--- config.mk ---
export PLATFORM = asap7
export DESIGN_NAME = vga_fill_engine_flat
export DESIGN_NICKNAME = d
export VERILOG_FILES = /design/src/rtl/vga_fill_engine_if.sv /design/src/rtl/vga_fill_engine.sv /design/src/flat_wrapper.sv
export SDC_FILE = /design/constraint.sdc
export NUM_CORES = 1
export LEC_CHECK = 0
export CAP_MARGIN = 25
export CORE_MARGIN = 1
export CORE_UTILIZATION = 49
export CORNER = TC
export CTS_BUF_LIST = BUFx16f_ASAP7_75t_R
export DETAILED_ROUTE_END_ITERATION = 7
export DONT_BUFFER_PORTS = 1
export PLACE_DENSITY = 0.66
export SLEW_MARGIN = 0
export SYNTH_ARGS = -nofsm -noshare
export SYNTH_HDL_FRONTEND = slang
export SYNTH_SLANG_ARGS = --single-unit
--- constraint.sdc ---
# times in ps, capacitances in fF
create_clock -name clk -period 750 [get_ports clk]
set_input_delay 75 -clock clk [delete_from_list [all_inputs] [get_ports clk]]
set_output_delay 75 -clock clk [all_outputs]
set_load 2 [all_outputs]
--- src/rtl/vga_fill_engine_if.sv ---
// Interface bundle for the fill engine: command handshake plus Wishbone classic write bus.
// The master modport is the engine's view; the slave modport is the requester/memory side.
interface vga_fill_engine_if;
  logic        cmd_valid;
  logic        cmd_ready;
  logic [9:0]  cmd_x;
  logic [8:0]  cmd_y;
  logic [9:0]  cmd_w;
  logic [8:0]  cmd_h;
  logic [7:0]  cmd_color;
  logic        m_cyc;
  logic        m_stb;
  logic        m_we;
  logic [31:0] m_adr;
  logic [31:0] m_dat;
  logic [3:0]  m_sel;
  logic        m_ack;

  modport master (
    input  cmd_valid, cmd_x, cmd_y, cmd_w, cmd_h, cmd_color, m_ack,
    output cmd_ready, m_cyc, m_stb, m_we, m_adr, m_dat, m_sel
  );

  modport slave (
    output cmd_valid, cmd_x, cmd_y, cmd_w, cmd_h, cmd_color, m_ack,
    input  cmd_ready, m_cyc, m_stb, m_we, m_adr, m_dat, m_sel
  );
endinterface

--- src/rtl/vga_fill_engine.sv ---
// Rectangle fill engine: clips a command to the screen and writes one 32-bit word per
// pixel over Wishbone classic, walking the rectangle row-major without a per-pixel multiply.
module vga_fill_engine #(
  parameter int unsigned WIDTH     = 640,
  parameter int unsigned HEIGHT    = 480,
  parameter logic [31:0] BASE_ADDR = 32'h0000_0000
) (
  input  logic                   clk,
  input  logic                   rst,
  vga_fill_engine_if.master      bus,
  output logic                   busy,
  output logic                   done,
  output logic                   err
);

  typedef enum logic [1:0] {IDLE, WRITE, DONE} state_t;

  state_t      state, state_nxt;
  logic [10:0] col_left, col_left_nxt;
  logic [9:0]  row_left, row_left_nxt;
  logic [10:0] col_reload, col_reload_nxt;
  logic [31:0] row_step, row_step_nxt;

  logic        cmd_ready_nxt, cyc_nxt, stb_nxt, we_nxt;
  logic [31:0] adr_nxt, dat_nxt;
  logic [3:0]  sel_nxt;
  logic        busy_nxt, done_nxt, err_nxt;

  // Clipping arithmetic on the raw command fields (only used on the capture edge)
  logic        x_off, y_off;
  logic [10:0] avail_w, w_clip;
  logic [9:0]  avail_h, h_clip;
  logic [31:0] first_idx, first_adr, step_calc;

  always_comb begin
    x_off     = 11'(bus.cmd_x) >= 11'(WIDTH);
    y_off     = 10'(bus.cmd_y) >= 10'(HEIGHT);
    avail_w   = 11'(WIDTH) - 11'(bus.cmd_x);
    avail_h   = 10'(HEIGHT) - 10'(bus.cmd_y);
    w_clip    = (11'(bus.cmd_w) < avail_w) ? 11'(bus.cmd_w) : avail_w;
    h_clip    = (10'(bus.cmd_h) < avail_h) ? 10'(bus.cmd_h) : avail_h;
    first_idx = 32'(bus.cmd_y) * 32'(WIDTH) + 32'(bus.cmd_x);
    first_adr = BASE_ADDR + (first_idx << 2);
    // Jump from the last pixel of one row to the first pixel of the next
    step_calc = (32'(WIDTH) - 32'(w_clip) + 32'd1) << 2;
  end

  always_ff @(posedge clk) begin
    if (rst) begin
      state         <= IDLE;
      col_left      <= '0;
      row_left      <= '0;
      col_reload    <= '0;
      row_step      <= '0;
      bus.cmd_ready <= 1'b1;
      bus.m_cyc     <= 1'b0;
      bus.m_stb     <= 1'b0;
      bus.m_we      <= 1'b0;
      bus.m_adr     <= '0;
      bus.m_dat     <= '0;
      bus.m_sel     <= '0;
      busy          <= 1'b0;
      done          <= 1'b0;
      err           <= 1'b0;
    end else begin
      state         <= state_nxt;
      col_left      <= col_left_nxt;
      row_left      <= row_left_nxt;
      col_reload    <= col_reload_nxt;
      row_step      <= row_step_nxt;
      bus.cmd_ready <= cmd_ready_nxt;
      bus.m_cyc     <= cyc_nxt;
      bus.m_stb     <= stb_nxt;
      bus.m_we      <= we_nxt;
      bus.m_adr     <= adr_nxt;
      bus.m_dat     <= dat_nxt;
      bus.m_sel     <= sel_nxt;
      busy          <= busy_nxt;
      done          <= done_nxt;
      err           <= err_nxt;
    end
  end

  always_comb begin
    state_nxt      = state;
    col_left_nxt   = col_left;
    row_left_nxt   = row_left;
    col_reload_nxt = col_reload;
    row_step_nxt   = row_step;
    cyc_nxt        = bus.m_cyc;
    stb_nxt        = bus.m_stb;
    we_nxt         = bus.m_we;
    adr_nxt        = bus.m_adr;
    dat_nxt        = bus.m_dat;
    sel_nxt        = bus.m_sel;
    busy_nxt       = busy;
    done_nxt       = 1'b0;
    err_nxt        = 1'b0;

    case (state)
      IDLE: begin
        busy_nxt = 1'b0;
        if (bus.cmd_valid && bus.cmd_ready) begin
          busy_nxt = 1'b1;
          if (x_off || y_off) begin
            state_nxt = DONE;
            err_nxt   = 1'b1;
          end else if (bus.cmd_w == '0 || bus.cmd_h == '0) begin
            state_nxt = DONE;
            done_nxt  = 1'b1;
          end else begin
            state_nxt      = WRITE;
            cyc_nxt        = 1'b1;
            stb_nxt        = 1'b1;
            we_nxt         = 1'b1;
            sel_nxt        = 4'hF;
            dat_nxt        = {24'h0, bus.cmd_color};
            adr_nxt        = first_adr;
            row_step_nxt   = step_calc;
            col_reload_nxt = w_clip - 11'd1;
            col_left_nxt   = w_clip - 11'd1;
            row_left_nxt   = h_clip - 10'd1;
          end
        end
      end
      WRITE: begin
        // Advance on the ack edge so the next pixel is presented back-to-back
        if (bus.m_stb && bus.m_ack) begin
          if (col_left != '0) begin
            col_left_nxt = col_left - 11'd1;
            adr_nxt      = bus.m_adr + 32'd4;
          end else if (row_left != '0) begin
            row_left_nxt = row_left - 10'd1;
            col_left_nxt = col_reload;
            adr_nxt      = bus.m_adr + row_step;
          end else begin
            state_nxt = DONE;
            cyc_nxt   = 1'b0;
            stb_nxt   = 1'b0;
            we_nxt    = 1'b0;
            sel_nxt   = 4'h0;
            done_nxt  = 1'b1;
          end
        end
      end
      DONE: begin
        state_nxt = IDLE;
        busy_nxt  = 1'b0;
      end
      default: state_nxt = IDLE;
    endcase

    cmd_ready_nxt = (state_nxt == IDLE);
  end

endmodule

--- src/flat_wrapper.sv ---
// flat-port wrapper written by rule: the top's interface ports become plain ports
module vga_fill_engine_flat 
#(
  parameter int unsigned WIDTH     = 640,
  parameter int unsigned HEIGHT    = 480,
  parameter logic [31:0] BASE_ADDR = 32'h0000_0000
)
  (clk, rst, busy, done, err, bus_cmd_valid, bus_cmd_x, bus_cmd_y, bus_cmd_w, bus_cmd_h, bus_cmd_color, bus_m_ack, bus_cmd_ready, bus_m_cyc, bus_m_stb, bus_m_we, bus_m_adr, bus_m_dat, bus_m_sel);
  vga_fill_engine_if bus_i ();
  input  logic clk;
  input  logic rst;
  output logic busy;
  output logic done;
  output logic err;
  input wire logic [$bits(bus_i.cmd_valid)-1:0] bus_cmd_valid;
  input wire logic [$bits(bus_i.cmd_x)-1:0] bus_cmd_x;
  input wire logic [$bits(bus_i.cmd_y)-1:0] bus_cmd_y;
  input wire logic [$bits(bus_i.cmd_w)-1:0] bus_cmd_w;
  input wire logic [$bits(bus_i.cmd_h)-1:0] bus_cmd_h;
  input wire logic [$bits(bus_i.cmd_color)-1:0] bus_cmd_color;
  input wire logic [$bits(bus_i.m_ack)-1:0] bus_m_ack;
  output wire logic [$bits(bus_i.cmd_ready)-1:0] bus_cmd_ready;
  output wire logic [$bits(bus_i.m_cyc)-1:0] bus_m_cyc;
  output wire logic [$bits(bus_i.m_stb)-1:0] bus_m_stb;
  output wire logic [$bits(bus_i.m_we)-1:0] bus_m_we;
  output wire logic [$bits(bus_i.m_adr)-1:0] bus_m_adr;
  output wire logic [$bits(bus_i.m_dat)-1:0] bus_m_dat;
  output wire logic [$bits(bus_i.m_sel)-1:0] bus_m_sel;
  assign bus_i.cmd_valid = bus_cmd_valid;
  assign bus_i.cmd_x = bus_cmd_x;
  assign bus_i.cmd_y = bus_cmd_y;
  assign bus_i.cmd_w = bus_cmd_w;
  assign bus_i.cmd_h = bus_cmd_h;
  assign bus_i.cmd_color = bus_cmd_color;
  assign bus_i.m_ack = bus_m_ack;
  assign bus_cmd_ready = bus_i.cmd_ready;
  assign bus_m_cyc = bus_i.m_cyc;
  assign bus_m_stb = bus_i.m_stb;
  assign bus_m_we = bus_i.m_we;
  assign bus_m_adr = bus_i.m_adr;
  assign bus_m_dat = bus_i.m_dat;
  assign bus_m_sel = bus_i.m_sel;
  vga_fill_engine #(.WIDTH(WIDTH), .HEIGHT(HEIGHT), .BASE_ADDR(BASE_ADDR)) u_core (.clk(clk), .rst(rst), .bus(bus_i), .busy(busy), .done(done), .err(err));
endmodule
--- asap7_excerpts/config.mk ---
# Some lines of asap7/config.mk
# A value set with ?= is a default, which the design's own settings replace.
export DONT_USE_CELLS          = *x1p*_ASAP7* *xp*_ASAP7*
export DONT_USE_CELLS          += SDF* ICG*
export IO_PLACER_H             ?= M4
export IO_PLACER_V             ?= M5
export MIN_ROUTING_LAYER       ?= M2
export MIN_CLK_ROUTING_LAYER   ?= M4
export MAX_ROUTING_LAYER       ?= M7
--- asap7_excerpts/tech.lef ---
# Some lines of asap7/lef/asap7_tech_1x_201209.lef
LAYER M2
  TYPE ROUTING ;
  DIRECTION HORIZONTAL ;
  WIDTH 0.018 ;
  PITCH 0.045 0.036 ;
END M2
LAYER M3
  TYPE ROUTING ;
  DIRECTION VERTICAL ;
  PITCH 0.036 ;
  WIDTH 0.018 ;
END M3
LAYER M4
  TYPE ROUTING ;
  DIRECTION HORIZONTAL ;
  PITCH 0.048 ;
  WIDTH 0.024 ;
END M4
LAYER M5
  TYPE ROUTING ;
  DIRECTION VERTICAL ;
  PITCH 0.048 ;
  WIDTH 0.024 ;
END M5
LAYER M6
  TYPE ROUTING ;
  DIRECTION HORIZONTAL ;
  PITCH 0.064 ;
  WIDTH 0.032 ;
END M6
LAYER M7
  TYPE ROUTING ;
  DIRECTION VERTICAL ;
  PITCH 0.064 ;
  WIDTH 0.032 ;
  TYPE ROUTING ;
  DIRECTION VERTICAL ;
END M7
# Some lines of asap7/lef/asap7sc7p5t_28_R_1x_220121a.lef
SITE asap7sc7p5t
  CLASS CORE ;
  SIZE 0.054 BY 0.270 ;
END asap7sc7p5t
--- asap7_excerpts/setRC.tcl ---
# Some lines of asap7/setRC.tcl
# kohm/um and fF/um, for estimates until the routed wires are extracted.
set_layer_rc -layer M2 -resistance 4.62311E-02 -capacitance 1.84542E-01
set_layer_rc -layer M3 -resistance 3.63251E-02 -capacitance 1.53955E-01
set_layer_rc -layer M4 -resistance 2.03083E-02 -capacitance 1.89434E-01
set_layer_rc -layer M5 -resistance 1.93005E-02 -capacitance 1.71593E-01
set_layer_rc -layer M6 -resistance 1.18619E-02 -capacitance 1.76146E-01
set_layer_rc -layer M7 -resistance 1.25311E-02 -capacitance 1.47030E-01
set_wire_rc -signal -resistance 3.23151E-02 -capacitance 1.73323E-01
set_wire_rc -clock -resistance 5.13971E-02 -capacitance 1.44549E-01
--- asap7_excerpts/cells.lib ---
/* An excerpt, not the whole library; the values are those that the flow read. It holds, for a
   selection of cell families, the type with the most total area after synthesis of the first run.
   It also covers part of the worst setup path after synthesis of the first run. Some of that path's
   arcs have their delay table, with only the index points near the path's slews and loads. Where
   several tables fit an arc's edges, the slowest sets its delay; tables that set no delay on this
   path are left out. Units and nominal conditions, the same in each file, are given once. Other
   cells, attributes and tables are omitted. */
/* asap7/lib/NLDM/asap7sc7p5t_AO_RVT_TT_nldm_211120.lib.gz */
library (asap7sc7p5t_AO_RVT_TT_nldm_211120) {
  delay_model : table_lookup;
  capacitive_load_unit (1,ff);
  leakage_power_unit : "1pW";
  time_unit : "1ps";
  voltage_unit : "1V";
  input_threshold_pct_fall : 50;
  input_threshold_pct_rise : 50;
  nom_temperature : 25;
  nom_voltage : 0.7;
  output_threshold_pct_fall : 50;
  output_threshold_pct_rise : 50;
  slew_lower_threshold_pct_fall : 10;
  slew_lower_threshold_pct_rise : 10;
  slew_upper_threshold_pct_fall : 90;
  slew_upper_threshold_pct_rise : 90;
  operating_conditions (PVT_0P7V_25C) {
    process : 1;
    temperature : 25;
    voltage : 0.7;
  }
  lu_table_template (delay_template_7x7_x1) {
    variable_1 : input_net_transition;
    variable_2 : total_output_net_capacitance;
  }
  cell (AO21x1_ASAP7_75t_R) {
    area : 0.08748;
    pin (Y) {
      direction : output;
      function : "(A1 * A2) + (B)";
      timing () {
        related_pin : "B";
        timing_sense : positive_unate;
        timing_type : combinational;
        when : "(!A1 * A2)";
        cell_fall (delay_template_7x7_x1) {
          index_1 ("5, 10");
          index_2 ("0.72, 1.44");
          values ( \
            "20.81, 23.8612", \
            "22.0584, 25.1099" \
          );
        }
      }
    }
    pin (A1) {
      direction : input;
      capacitance : 0.556025;
    }
    pin (A2) {
      direction : input;
      capacitance : 0.57002;
    }
    pin (B) {
      direction : input;
      capacitance : 0.570737;
    }
  }
}
/* asap7/lib/NLDM/asap7sc7p5t_INVBUF_RVT_TT_nldm_220122.lib.gz */
library (asap7sc7p5t_INVBUF_RVT_TT_nldm_211120) {
  lu_table_template (delay_template_7x7_x1) {
    variable_1 : input_net_transition;
    variable_2 : total_output_net_capacitance;
  }
  cell (BUFx2_ASAP7_75t_R) {
    area : 0.0729;
    leakage_power () {
      value : 136.426;
    }
    pin (Y) {
      direction : output;
      function : "A";
      timing () {
        related_pin : "A";
        timing_sense : positive_unate;
        timing_type : combinational;
        cell_fall (delay_template_7x7_x1) {
          index_1 ("5, 10");
          index_2 ("2.88, 5.76");
          values ( \
            "21.5177, 26.7805", \
            "23.2247, 28.4881" \
          );
        }
      }
    }
    pin (A) {
      direction : input;
      capacitance : 0.534279;
    }
  }
  cell (INVx1_ASAP7_75t_R) {
    area : 0.04374;
    pin (Y) {
      direction : output;
      function : "!A";
      timing () {
        related_pin : "A";
        timing_sense : negative_unate;
        timing_type : combinational;
        cell_fall (delay_template_7x7_x1) {
          index_1 ("20, 40");
          index_2 ("1.44, 2.88");
          values ( \
            "13.3743, 18.4017", \
            "17.8226, 24.5832" \
          );
        }
      }
    }
    pin (A) {
      direction : input;
      capacitance : 0.619928;
    }
  }
}
/* asap7/lib/NLDM/asap7sc7p5t_OA_RVT_TT_nldm_211120.lib.gz */
library (asap7sc7p5t_OA_RVT_TT_nldm_211120) {
  cell (OA211x2_ASAP7_75t_R) {
    area : 0.11664;
    leakage_power () {
      value : 158.446;
    }
    pin (Y) {
      direction : output;
      function : "(A1 * B * C) + (A2 * B * C)";
    }
    pin (A1) {
      direction : input;
      capacitance : 0.488092;
    }
    pin (A2) {
      direction : input;
      capacitance : 0.516908;
    }
    pin (B) {
      direction : input;
      capacitance : 0.393812;
    }
    pin (C) {
      direction : input;
      capacitance : 0.404454;
    }
  }
}
/* asap7/lib/NLDM/asap7sc7p5t_SEQ_RVT_TT_nldm_220123.lib */
library (asap7sc7p5t_SEQ_RVT_TT_nldm_220123) {
  cell (DFFHQNx1_ASAP7_75t_R) {
    area : 0.2916;
    leakage_power () {
      value : 229.737;
    }
    pin (QN) {
      direction : output;
      function : "IQN";
    }
    pin (CLK) {
      direction : input;
      capacitance : 0.474736;
    }
    pin (D) {
      direction : input;
      capacitance : 0.558822;
    }
    ff (IQN,IQNN) {
      clocked_on : "CLK";
      next_state : "!D";
    }
  }
}
/* asap7/lib/NLDM/asap7sc7p5t_SIMPLE_RVT_TT_nldm_211120.lib.gz */
library (asap7sc7p5t_SIMPLE_RVT_TT_nldm_211120) {
  lu_table_template (delay_template_7x7_x1) {
    variable_1 : input_net_transition;
    variable_2 : total_output_net_capacitance;
  }
  cell (AND3x1_ASAP7_75t_R) {
    area : 0.08748;
    pin (Y) {
      direction : output;
      function : "(A * B * C)";
      timing () {
        related_pin : "A";
        timing_sense : positive_unate;
        timing_type : combinational;
        cell_fall (delay_template_7x7_x1) {
          index_1 ("20, 40");
          index_2 ("0.72, 1.44, 2.88");
          values ( \
            "18.9512, 21.6271, 26.5199", \
            "23.537, 26.3348, 31.3535" \
          );
        }
      }
      timing () {
        related_pin : "C";
        timing_sense : positive_unate;
        timing_type : combinational;
        cell_rise (delay_template_7x7_x1) {
          index_1 ("10, 20");
          index_2 ("1.44, 2.88");
          values ( \
            "28.0267, 34.4878", \
            "29.7683, 36.2138" \
          );
        }
      }
    }
    pin (A) {
      direction : input;
      capacitance : 0.589755;
    }
    pin (B) {
      direction : input;
      capacitance : 0.553015;
    }
    pin (C) {
      direction : input;
      capacitance : 0.55229;
    }
  }
  cell (FAx1_ASAP7_75t_R) {
    area : 0.20412;
    pin (CON) {
      direction : output;
      function : "(!A * !B) + (!A * !CI) + (!B * !CI)";
      timing () {
        related_pin : "CI";
        timing_sense : negative_unate;
        timing_type : combinational;
        when : "(!A * B)";
        cell_rise (delay_template_7x7_x1) {
          index_1 ("10, 20, 40");
          index_2 ("0.72, 1.44, 2.88, 5.76");
          values ( \
            "20.0723, 25.8776, 37.3081, 60.1437", \
            "23.0903, 28.9828, 40.3977, 63.193", \
            "29.4827, 35.5839, 47.0042, 69.6555" \
          );
        }
      }
    }
    pin (SN) {
      direction : output;
      function : "(A * B * !CI) + (A * !B * CI) + (!A * B * CI) + (!A * !B * !CI)";
    }
    pin (A) {
      direction : input;
      capacitance : 1.82696;
    }
    pin (B) {
      direction : input;
      capacitance : 1.99671;
    }
    pin (CI) {
      direction : input;
      capacitance : 1.49446;
    }
  }
  cell (NAND2x1_ASAP7_75t_R) {
    area : 0.08748;
    leakage_power () {
      value : 91.2355;
    }
    pin (Y) {
      direction : output;
      function : "(!A) + (!B)";
    }
    pin (A) {
      direction : input;
      capacitance : 0.990183;
    }
    pin (B) {
      direction : input;
      capacitance : 0.990331;
    }
  }
  cell (XNOR2x2_ASAP7_75t_R) {
    area : 0.16038;
    leakage_power () {
      value : 236.537;
    }
    pin (Y) {
      direction : output;
      function : "(A * B) + (!A * !B)";
    }
    pin (A) {
      direction : input;
      capacitance : 0.972655;
    }
    pin (B) {
      direction : input;
      capacitance : 0.940348;
    }
  }
  cell (XOR2x2_ASAP7_75t_R) {
    area : 0.16038;
    pin (Y) {
      direction : output;
      function : "(A * !B) + (!A * B)";
      timing () {
        related_pin : "A";
        timing_sense : negative_unate;
        timing_type : combinational;
        when : "B";
        cell_rise (delay_template_7x7_x1) {
          index_1 ("20, 40, 80");
          index_2 ("1.44, 2.88");
          values ( \
            "37.0541, 40.8184", \
            "42.2355, 46.0374", \
            "49.7168, 53.4988" \
          );
        }
      }
    }
    pin (A) {
      direction : input;
      capacitance : 0.920837;
    }
    pin (B) {
      direction : input;
      capacitance : 0.972031;
    }
  }
}
# ---- Cells and area after synthesis of the first run, for the excerpt's cell types
# cell count total_area_um2
set synth_cell_usage {}
lappend synth_cell_usage {DFFHQNx1 87 25.369}
lappend synth_cell_usage {XNOR2x2 68 10.906}
lappend synth_cell_usage {BUFx2 109 7.946}
lappend synth_cell_usage {OA211x2 67 7.815}
lappend synth_cell_usage {NAND2x1 71 6.211}
lappend synth_cell_usage {AO21x1 68 5.949}
lappend synth_cell_usage {AND3x1 61 5.336}
lappend synth_cell_usage {INVx1 100 4.374}
lappend synth_cell_usage {XOR2x2 25 4.010}
lappend synth_cell_usage {FAx1 8 1.633}
lappend synth_cell_usage {{other types (36)} 471 53.304}
lappend synth_cell_usage {total 1135 132.853}

# ---- Worst setup path after synthesis of the first run, arc by arc
# No wires, ideal clock.
dict set report synth_path_start {
  path_kind {input to register}
  port_arrival_ps 75.0
}
# cell arc edge_in_out in_slew_ps fanout output_load_fF arc_delay_ps
set synth_arcs {}
lappend synth_arcs {BUFx2 A->Y fall->fall 0.0 8 5.19 24.0}
lappend synth_arcs {XOR2x2 A->Y fall->rise 21.8 2 1.69 38.2}
lappend synth_arcs {AND3x1 C->Y rise->rise 13.8 2 2.46 33.2}
lappend synth_arcs {FAx1 CI->CON rise->fall 27.8 1 1.49 26.1}
lappend synth_arcs {FAx1 CI->CON fall->rise 34.0 1 0.62 26.7}
lappend synth_arcs {INVx1 A->Y rise->fall 37.8 1 1.49 17.6}
lappend synth_arcs {FAx1 CI->CON fall->rise 19.2 1 0.62 22.0}
lappend synth_arcs {INVx1 A->Y rise->fall 34.1 1 1.49 16.8}
lappend synth_arcs {FAx1 CI->CON fall->rise 18.3 3 2.99 40.8}
lappend synth_arcs {FAx1 CI->SN rise->fall 70.8 1 0.62 52.8}
lappend synth_arcs {INVx1 A->Y fall->rise 34.7 2 1.72 20.7}
lappend synth_arcs {AND3x1 A->Y rise->rise 24.1 3 2.78 36.8}
lappend synth_arcs {AND2x2 B->Y rise->rise 31.3 1 2.00 28.4}
lappend synth_arcs {FAx1 B->SN rise->fall 14.7 1 0.59 37.1}
lappend synth_arcs {AND3x1 A->Y fall->fall 23.1 1 0.57 19.1}
lappend synth_arcs {AO21x1 B->Y fall->fall 7.9 1 0.88 22.2}
lappend synth_arcs {AOI211x1 B->Y fall->rise 11.2 1 0.56 13.5}
dict set report synth_path_end {
  arrival_ps 551.0
  t_required_ps 729.6
  slack_ps 178.6
}

==> impl_summary.txt, run 1 <==
----------------------------------------------------
[Clock tree]
  Clock Latency Late Sink ... 50 ps
  Number of CTS-inserted buffers ... 9
  Register clock-pin slew on the reported worst setup and hold paths ... 14 ps
  Hold-fix buffers, CTS ... 0
  TritonCTS clock tree ... done
  CTS max path bufs ... 2
  Resized cells post-CTS ... 0
  Number of sinks handled by clock tree synthesis ... 87
  Count of buffers added by post-CTS timing repair for setup ... 0
  Maximum level of the CTS H-tree ... 3
  Clock root buffer ... BUFx16f

[Power]
  Clock power frac ... 0.284
  Sw frac ... 0.367
  Overall Power ... 579 uW
  Leak Pwr ... 111 nW
  Part of the total power dissipated in sequential elements ... 0.314
  Psw ... 213 uW
  Part of the power in combinational logic ... 0.402
  Power density over the cells ... 4340 mW/mm^2
  Int Pwr ... 366 uW
  Maximum resistive drop on vdd ... 0.00177 V

[Critical path]
  Capturing point of the worst reg2reg path ... u_core.bus.m_adr[30]
  CP Cell Sequence ... AND5x1 > AND3x1 > AND2x2 > XNOR2x2 > AND2x2 > OA211x2 > OA211x2 > AO21x1 > OR4x1 > AO31x2 > AO32x1
  Reg2Reg Depth ... 11
  Maximum fanout along the worst path ... 11
  Largest stage delay, worst path ... 82 ps
  Arrival @ worst endpoint ... 597 ps
  Data required time of the critical path ... 792 ps
  Crit start category ... register
  Origin of the critical flop-to-flop path ... u_core.col_left[0]
  Setup CP Type ... reg2reg
  Category of the worst setup path capture point ... register
  Critical-path top delay cell ... AND3x1
  Register-to-Register Setup Slack ... 195 ps

[Finish]
  Layout cell share with drive strength beyond 1 ... 0.320
  Sequential standard cell area ... 25.4 um^2
  Total of fill cells in the finished design ... 1415
  Synthesis-to-finish area growth ... 0.417%
  Count of inserted antenna diode cells ... 0
  Multi-input gate area in the final layout ... 94.2 um^2
  Final net count ... 1118
  Most frequent standard cell in the layout excluding fill and tap cells ... INVx1
  Top library cells by usage in the layout, fill and taps aside ... INVx1 (100), DFFHQNx1 (87), NAND2x1 (71), XNOR2x2 (68), AO21x1 (68)

[Synth]
  Primary FF master, synth ... DFFHQNx1
  Count of warnings emitted by yosys ... 1
  Portion of the post-synthesis area used by sequential elements ... 0.191
  Share of Yosys cell area claimed by the top area cell type ... 0.191
  Count of state elements after synthesis ... 87
  Synth cell types ... 46
  Post-synth ARST share ... 0
  Netlist Area Pre-Place ... 133 um^2
  Leading cell types by total area after synthesis ... DFFHQNx1 (19%), XNOR2x2 (8.2%), BUFx2 (6.0%)
  Yosys top cell by area ... DFFHQNx1
  Mean area per synthesized cell ... 0.117 um^2
  Instance count of the mapped netlist ... 1135

[Timing]
  Number of max-slew violations in the final report ... 0
  Min Tclk post-route ... 555 ps
  Share of the clock period used by the worst path ... 0.740
  Maximum achievable frequency ... 1800 MHz
  Setup-violating endpoint count in the final report ... 0
  Worst setup skew after layout ... 5.44 ps
  Worst relative slew slack ... 0.455
  Setup Total Neg Slack ... 0 ps
  Total count of hold-check failures in the final report ... 0
  Setup repair after global routing missed its margin ... false
  Transition time of the tightest slew-check pin ... 174 ps

[Global routing]
  First-pass GRT wire length ... 4530 um
  Global-route congestion overflow total ... 0
  Largest net degree at the start of global routing ... 53
  Aggregate global-route resource usage ... 0.101
  Number of global-route vias before repair ... 8700

[Place]
  Number of buffers added on ports ... 0
  Final estimated routing congestion in global placement ... 0.583
  Estimated wirelength of the detail-placed design ... 2200 um

[Drt]
  Routed WL ... 2940 um
  Amount of wire on M3 after detailed routing ... 1360 um
  Routed length on M4 ... 302 um
  Final routed DRC violation total ... 0
  Iter 0 DRT Violations ... 194
  DR vias/cell ... 8.38
  DR vias ... 9935
  Routed length per instance ... 2.48 um
  Post-detailed-route count of antenna-violating nets ... 0
  Wire length on M2 ... 1180 um
  Total iterations of the first detailed-routing run ... 4

[Floorplanning]
  Starting density of the core ... 0.500
  Number of primary I/O pins ... 125
  Area inside the core boundary ... 266 um^2
  Die H ... 18.5 um
  Die outline area ... 341 um^2
  # rows ... 60
  Overall die width ... 18.5 um

[Status]
  Result of the run ... finished, final reports clean

[Hold path]
  Startpoint of the lowest-slack hold path ... rst
  Class of the tightest hold or removal check ... in2reg
  Number of stages on the worst hold path ... 1
  Hold path endpoint ... u_core.bus.m_adr[27]

[Job]
  Number of max-cap violations ... 0

----------------------------------------------------
[critical path, delay by kind of cell (launching register included)]
kind | cells | cell delay (ps)
flops | 1 | 71
simple gates | 5 | 268
xor+xnor | 1 | 37
compound gates | 5 | 166
[per-layer routing]
| layer | vias up | part of all wire | global-route usage |
|---|---|---|---|
| M1 | 3799 | - | - |
| M2 | 5408 | 0.40 | 0.249 |
| M3 | 634 | 0.46 | 0.194 |
| M4 | 94 | 0.10 | 0.0259 |
| M5 | 0 | 0.030 | 0.0221 |
| M6 | 0 | 0 | 0 |
| M7 | - | 0 | 0 |
[layout make-up]
cell class	instances	share of cell area
clock buffers	10	0.0240
clock inverters	6	0.00831
inverters	100	0.0328
multi-input cells	830	0.706
flip-flops and latches	87	0.190
well taps	120	0.0262
tie cells	26	0.00852
repair buffers	6	0.00393
[cells by family after synthesis]
family	count (synthesis)	share of synthesized area
XOR/XNOR	95	0.115
AO/OA/AOI/OAI	315	0.287
other	1	0.000329
AND/OR/NAND/NOR	401	0.284
adder cells (fa/ha/maj)	19	0.0232
buffers and inverters	217	0.0998
flip-flops	87	0.191
[power by group through the flow]
stage / Sequential (mW) / Clock, mW / Combinational, mW
finish: 0.182 / 0.165 / 0.233
detailed placement: 0.185 / 0 / 0.232
CTS: 0.182 / 0.166 / 0.233
global placement: 0.185 / 0 / 0.231
global route: 0.183 / 0.170 / 0.244
floorplan: 0.176 / 0 / 0.233
[how the worst max path moves through the flow]
stage | startpoint | to | cells after the start | slack, ps
after global placement | bus_cmd_x[4] | u_core.col_left[10] | 11 | 164
after detailed placement | bus_cmd_x[4] | u_core.col_left[10] | 11 | 158
final | u_core.col_left[0] | u_core.bus.m_adr[30] | 11 | 195
after floorplan | bus_cmd_y[1] | u_core.bus.m_adr[19] | 17 | 179
after global routing | u_core.col_left[5] | u_core.bus.m_adr[17] | 11 | 183
after CTS | u_core.col_left[2] | u_core.bus.m_adr[30] | 11 | 198
[state kept, by name (all words and copies together), names as in the netlist, 2 cells and up]
| name | cells |
|---|---|
| u_core.bus.m_dat | 8 |
| u_core.row_left | 10 |
| u_core.row_step | 10 |
| u_core.col_reload | 11 |
| u_core.state | 2 |
| u_core.bus.m_adr | 30 |
| u_core.col_left | 11 |
[per-stage QoR]
step	instance area, um^2	utilization	cells	setup WS, ps	hold WS (ps)
finish	133	0.502	1185	195	25.6
global route	133	0.502	1185	183	21.5
CTS	133	0.502	1185	198	21.9
detailed placement	129	0.485	1169	158	54.0
global placement	129	0.485	1169	164	53.6
floorplan	134	-	1160	179	52.2
[synthesized netlist by cell type, types with 2 or more instances]
library cell	n
BUFx2	109
INVx1	100
DFFHQNx1	87
NAND2x1	71
AO21x1	68
XNOR2x2	68
OA211x2	67
AND3x1	61
NOR2x1	51
AND2x2	46
OA21x2	45
OR3x1	41
AND4x1	36
OR2x2	35
AOI21x1	28
OR4x1	25
XOR2x2	25
AOI211x1	23
OAI21x1	22
AO221x1	15
OR5x1	12
MAJx2	11
AO32x1	10
NOR3x1	10
FAx1	8
AND5x1	7
AO22x1	6
OAI22x1	6
AO31x2	5
OA31x2	5
OA22x2	4
AOI221x1	3
AOI22x1	3
BUFx3	3
BUFx6f	3
NAND3x1	3
BUFx4f	2
OA221x2	2
XNOR2x1	2
Note: power is estimated with default switching activity, not from simulation.
==> run 2: changes to the inputs <==
Settings changed: ABC_AREA set to 1.
Clock period 750 ps to 530 ps, I/O delays scaled along.
==> impl_summary.txt, run 2 <==
----------------------------------------------------
[Drt]
  Routed length per instance ... 2.05 um (-17%)
  DR vias/cell ... 7.24 (-14%)
  Final routed DRC violation total ... 0 (unchanged)
  Routed WL ... 2760 um (-6.0%)
  Total iterations of the first detailed-routing run ... 4 (unchanged)
  Post-detailed-route count of antenna-violating nets ... 0 (unchanged)
  Iter 0 DRT Violations ... 176 (-9.3%)
  DR vias ... 9732 (-2.0%)

[Clock tree]
  Resized cells post-CTS ... 0 (unchanged)
  Clock root buffer ... BUFx16f
  Number of CTS-inserted buffers ... 9 (unchanged)
  Number of sinks handled by clock tree synthesis ... 87 (unchanged)
  Maximum level of the CTS H-tree ... 3 (unchanged)
  Count of buffers added by post-CTS timing repair for setup ... 0 (unchanged)
  Register clock-pin slew on the reported worst setup and hold paths ... 19 ps (+4 ps)
  Hold-fix buffers, CTS ... 0 (unchanged)
  Clock Latency Late Sink ... 50 ps (about the same)
  CTS max path bufs ... 2 (unchanged)
  TritonCTS clock tree ... done

[Critical path]
  Maximum fanout along the worst path ... 4 (-7)
  Origin of the critical flop-to-flop path ... u_core.col_left[1]
  Category of the worst setup path capture point ... register
  Critical-path top delay cell ... DFFHQNx1
  Setup CP Type ... reg2reg
  Largest stage delay, worst path ... 67 ps (-15 ps)
  Data required time of the critical path ... 564 ps (-228 ps)
  Origin of the worst setup path ... u_core.col_left[1]
  CP Cell Sequence ... NAND3x1 > NOR2x1 > NAND2x1 > NOR2x1 > BUFx3 > INVx1 > OA21x2 > NOR2x1 > NAND2x1 > OR3x1 > NOR2x1 > OAI21x1 > NAND2x1 > AO21x1 > AOI21x1 > OR2x2 > NAND2x1 > AOI21x1
  Arrival @ worst endpoint ... 528 ps (-69 ps)
  Crit start category ... register

[Synth]
  Portion of the post-synthesis area used by sequential elements ... 0.190 (-0.00123)
  Cell types with the highest counts after synthesis ... INVx1 (206), AO21x1 (132), AOI21x1 (116), NAND2x1 (100), NOR2x1 (90)
  Synth cell types ... 38 (-17%)
  Count of warnings emitted by yosys ... 1 (unchanged)
  Count of state elements after synthesis ... 87 (unchanged)
  Primary FF master, synth ... DFFHQNx1
  Mean area per synthesized cell ... 0.108 um^2 (-7.5%)
  Post-synth ARST share ... 0 (unchanged)
  Leading cell types by total area after synthesis ... DFFHQNx1 (19%), AOI21x1 (10%), AO21x1 (8.6%)
  Yosys top cell by area ... DFFHQNx1
  Netlist Area Pre-Place ... 134 um^2 (+0.65%)
  Instance count of the mapped netlist ... 1235 (+8.8%)
  Cell with the most instances after synthesis ... INVx1
  Share of Yosys cell area claimed by the top area cell type ... 0.190 (-0.00123)

[Finish]
  Synthesis-to-finish area growth ... 4.30%
  Fin area ... 139 um^2 (+4.5%)
  Flip-flop count of the largest register after layout ... 30 (unchanged)
  Biggest regs ... u_core.bus.m_adr: 30 flops, u_core.col_left: 11 flops, u_core.col_reload: 11 flops
  Count of inserted antenna diode cells ... 0 (unchanged)
  Final net count ... 1277 (+14%)
  Largest reg by FF count ... u_core.bus.m_adr
  Layout cell share with drive strength beyond 1 ... 0.251 (-0.0694)
  Total of fill cells in the finished design ... 1480 (+4.6%)
  Most frequent standard cell in the layout excluding fill and tap cells ... INVx1
  Top library cells by usage in the layout, fill and taps aside ... INVx1 (205), AO21x1 (132), AOI21x1 (116), NAND2x1 (100), NOR2x1 (90)

[Floorplanning]
  Area inside the core boundary ... 267 um^2 (+0.33%)
  # rows ... 60 (unchanged)
  Number of primary I/O pins ... 125 (unchanged)
  Die H ... 18.5 um (+0.29%)
  Die outline area ... 343 um^2 (+0.59%)
  Starting density of the core ... 0.501 (+0.00158)
  Overall die width ... 18.5 um (+0.29%)

[Timing]
  Transition time of the tightest slew-check pin ... 140 ps (-34.6 ps)
  Worst relative slew slack ... 0.563 (+0.108)
  Worst setup skew after layout ... 4.94 ps (-0.505 ps)
  Min Tclk post-route ... 494 ps (-60.8 ps)
  Total count of hold-check failures in the final report ... 0 (unchanged)
  Share of the clock period used by the worst path ... 0.932 (+0.192)
  Maximum achievable frequency ... 2020 MHz (+12%)
  Setup repair after global routing missed its margin ... false
  Setup-violating endpoint count in the final report ... 0 (unchanged)
  Number of max-slew violations in the final report ... 0 (unchanged)

[Global routing]
  M3 track demand over resource in global routing ... 0.196 (+0.00130)
  Number of global-route vias before repair ... 8924 (+2.6%)
  Global-route congestion overflow total ... 0 (unchanged)
  GRT Max-Usage Layer ... M2
  Largest net degree at the start of global routing ... 54 (+1.9%)
  M4 capacity usage during global routing ... 0.0263 (+0.000363)
  Aggregate global-route resource usage ... 0.0964 (-0.00445)
  First-pass GRT wire length ... 4340 um (-4.3%)
  GR Layer Usage M2 ... 0.225 (-0.0241)

[Hold path]
  Startpoint of the lowest-slack hold path ... bus_cmd_color[5]
  Class of the tightest hold or removal check ... in2reg

[Power]
  Leak Pwr ... 122 nW (+9.1%)
  Maximum resistive drop on vdd ... 0.00333 V (+88%)
  Overall Power ... 805 uW (+39%)
  Power density over the cells ... 5770 mW/mm^2 (+33%)

[Place]
  Estimated wirelength of the detail-placed design ... 2200 um (-0.30%)
  Number of buffers added on ports ... 0 (unchanged)
  Cell area after placement ... 135 um^2 (+4.6%)
  Final estimated routing congestion in global placement ... 0.614 (+5.3%)

[Status]
  Result of the run ... finished, final reports clean

[Job]
  Number of max-cap violations ... 0 (unchanged)

----------------------------------------------------
## run 2: cell types whose count changed after synthesis, sizes merged, moves of 34 or more
| cell | change |
|---|---|
| AO21 | +63 |
| AOI21 | +88 |
| BUF | -39 |
| INV | +110 |
| NOR2 | +48 |
| OA21 | +36 |
| OA211 | -60 |
| OR3 | -34 |
| XNOR2 | -48 |
| XOR2 | +41 |
## run 2: worst paths after layout
check                                            end  slack, ps  cells past startpoint
worst min register to register   u_core.bus.m_adr[3]         59                      1
worst min-delay path             u_core.bus.m_dat[5]          7                      1
worst max-delay path            u_core.bus.m_adr[21]         36                     18
worst max register to register  u_core.bus.m_adr[21]         36                     18
## run 2: cells by family after synthesis
family	count (synthesis)	share of synthesized area
buffers and inverters	288	0.113
AOI/OAI and AO/OA	404	0.320
other	1	0.000327
xor gates and xnor gates	88	0.106
DFF	87	0.190
adders and majority gates	12	0.0161
and+or+nand+nor	355	0.256
## run 2: through the flow
stage	setup slack [ps]	hold slack (ps)	std cells	setup TNS (ps)	utilization
after floorplan	16.6	56.4	1260	0	-
after global placement	9.15	58.3	1328	0	0.506
after detailed placement	-1.25	58.2	1328	-1.25	0.506
after CTS	35.3	6.02	1344	0	0.523
after global routing	13.0	5.28	1344	0	0.523
final	35.9	6.53	1344	0	0.523
## run 2: cell type report
| type | instances | area (um^2) | share of cell area |
|---|---|---|---|
| Sequential cell | 87 | 25.4 | 0.182 |
| Multi-Input combinational cell | 859 | 93.2 | 0.668 |
| Clock buffer | 9 | 2.89 | 0.0207 |
| Timing Repair Buffer | 26 | 2.57 | 0.0184 |
| Inverter | 210 | 9.26 | 0.0664 |
| Tie cell | 26 | 1.14 | 0.00815 |
| Tap cell | 120 | 3.50 | 0.0251 |
| Clock inverter | 7 | 1.53 | 0.0110 |
## run 2: metal layers
layer,wire (um),vias up
M3,1340,467
M6,0,0
M4,235,84
M5,91,0
M1,-,3887
M7,0,-
M2,1090,5294
## run 2: where the power goes
part / switching [mW] / internal [mW] / total, mW / leakage [nW]
Clock: 0.100 / 0.128 / 0.228 / 5.77
Combinational: 0.189 / 0.145 / 0.335 / 96.4
Sequential: 0.0146 / 0.228 / 0.242 / 19.4
## run 2: worst max-delay path, delay by kind of cell, from the launching register on
| kind | cells | cell delay (ps) |
|---|---|---|
| and+or+nand+nor | 11 | 242 |
| buffers and inverters | 2 | 51 |
| DFF | 1 | 67 |
| AOI/OAI and AO/OA | 5 | 114 |
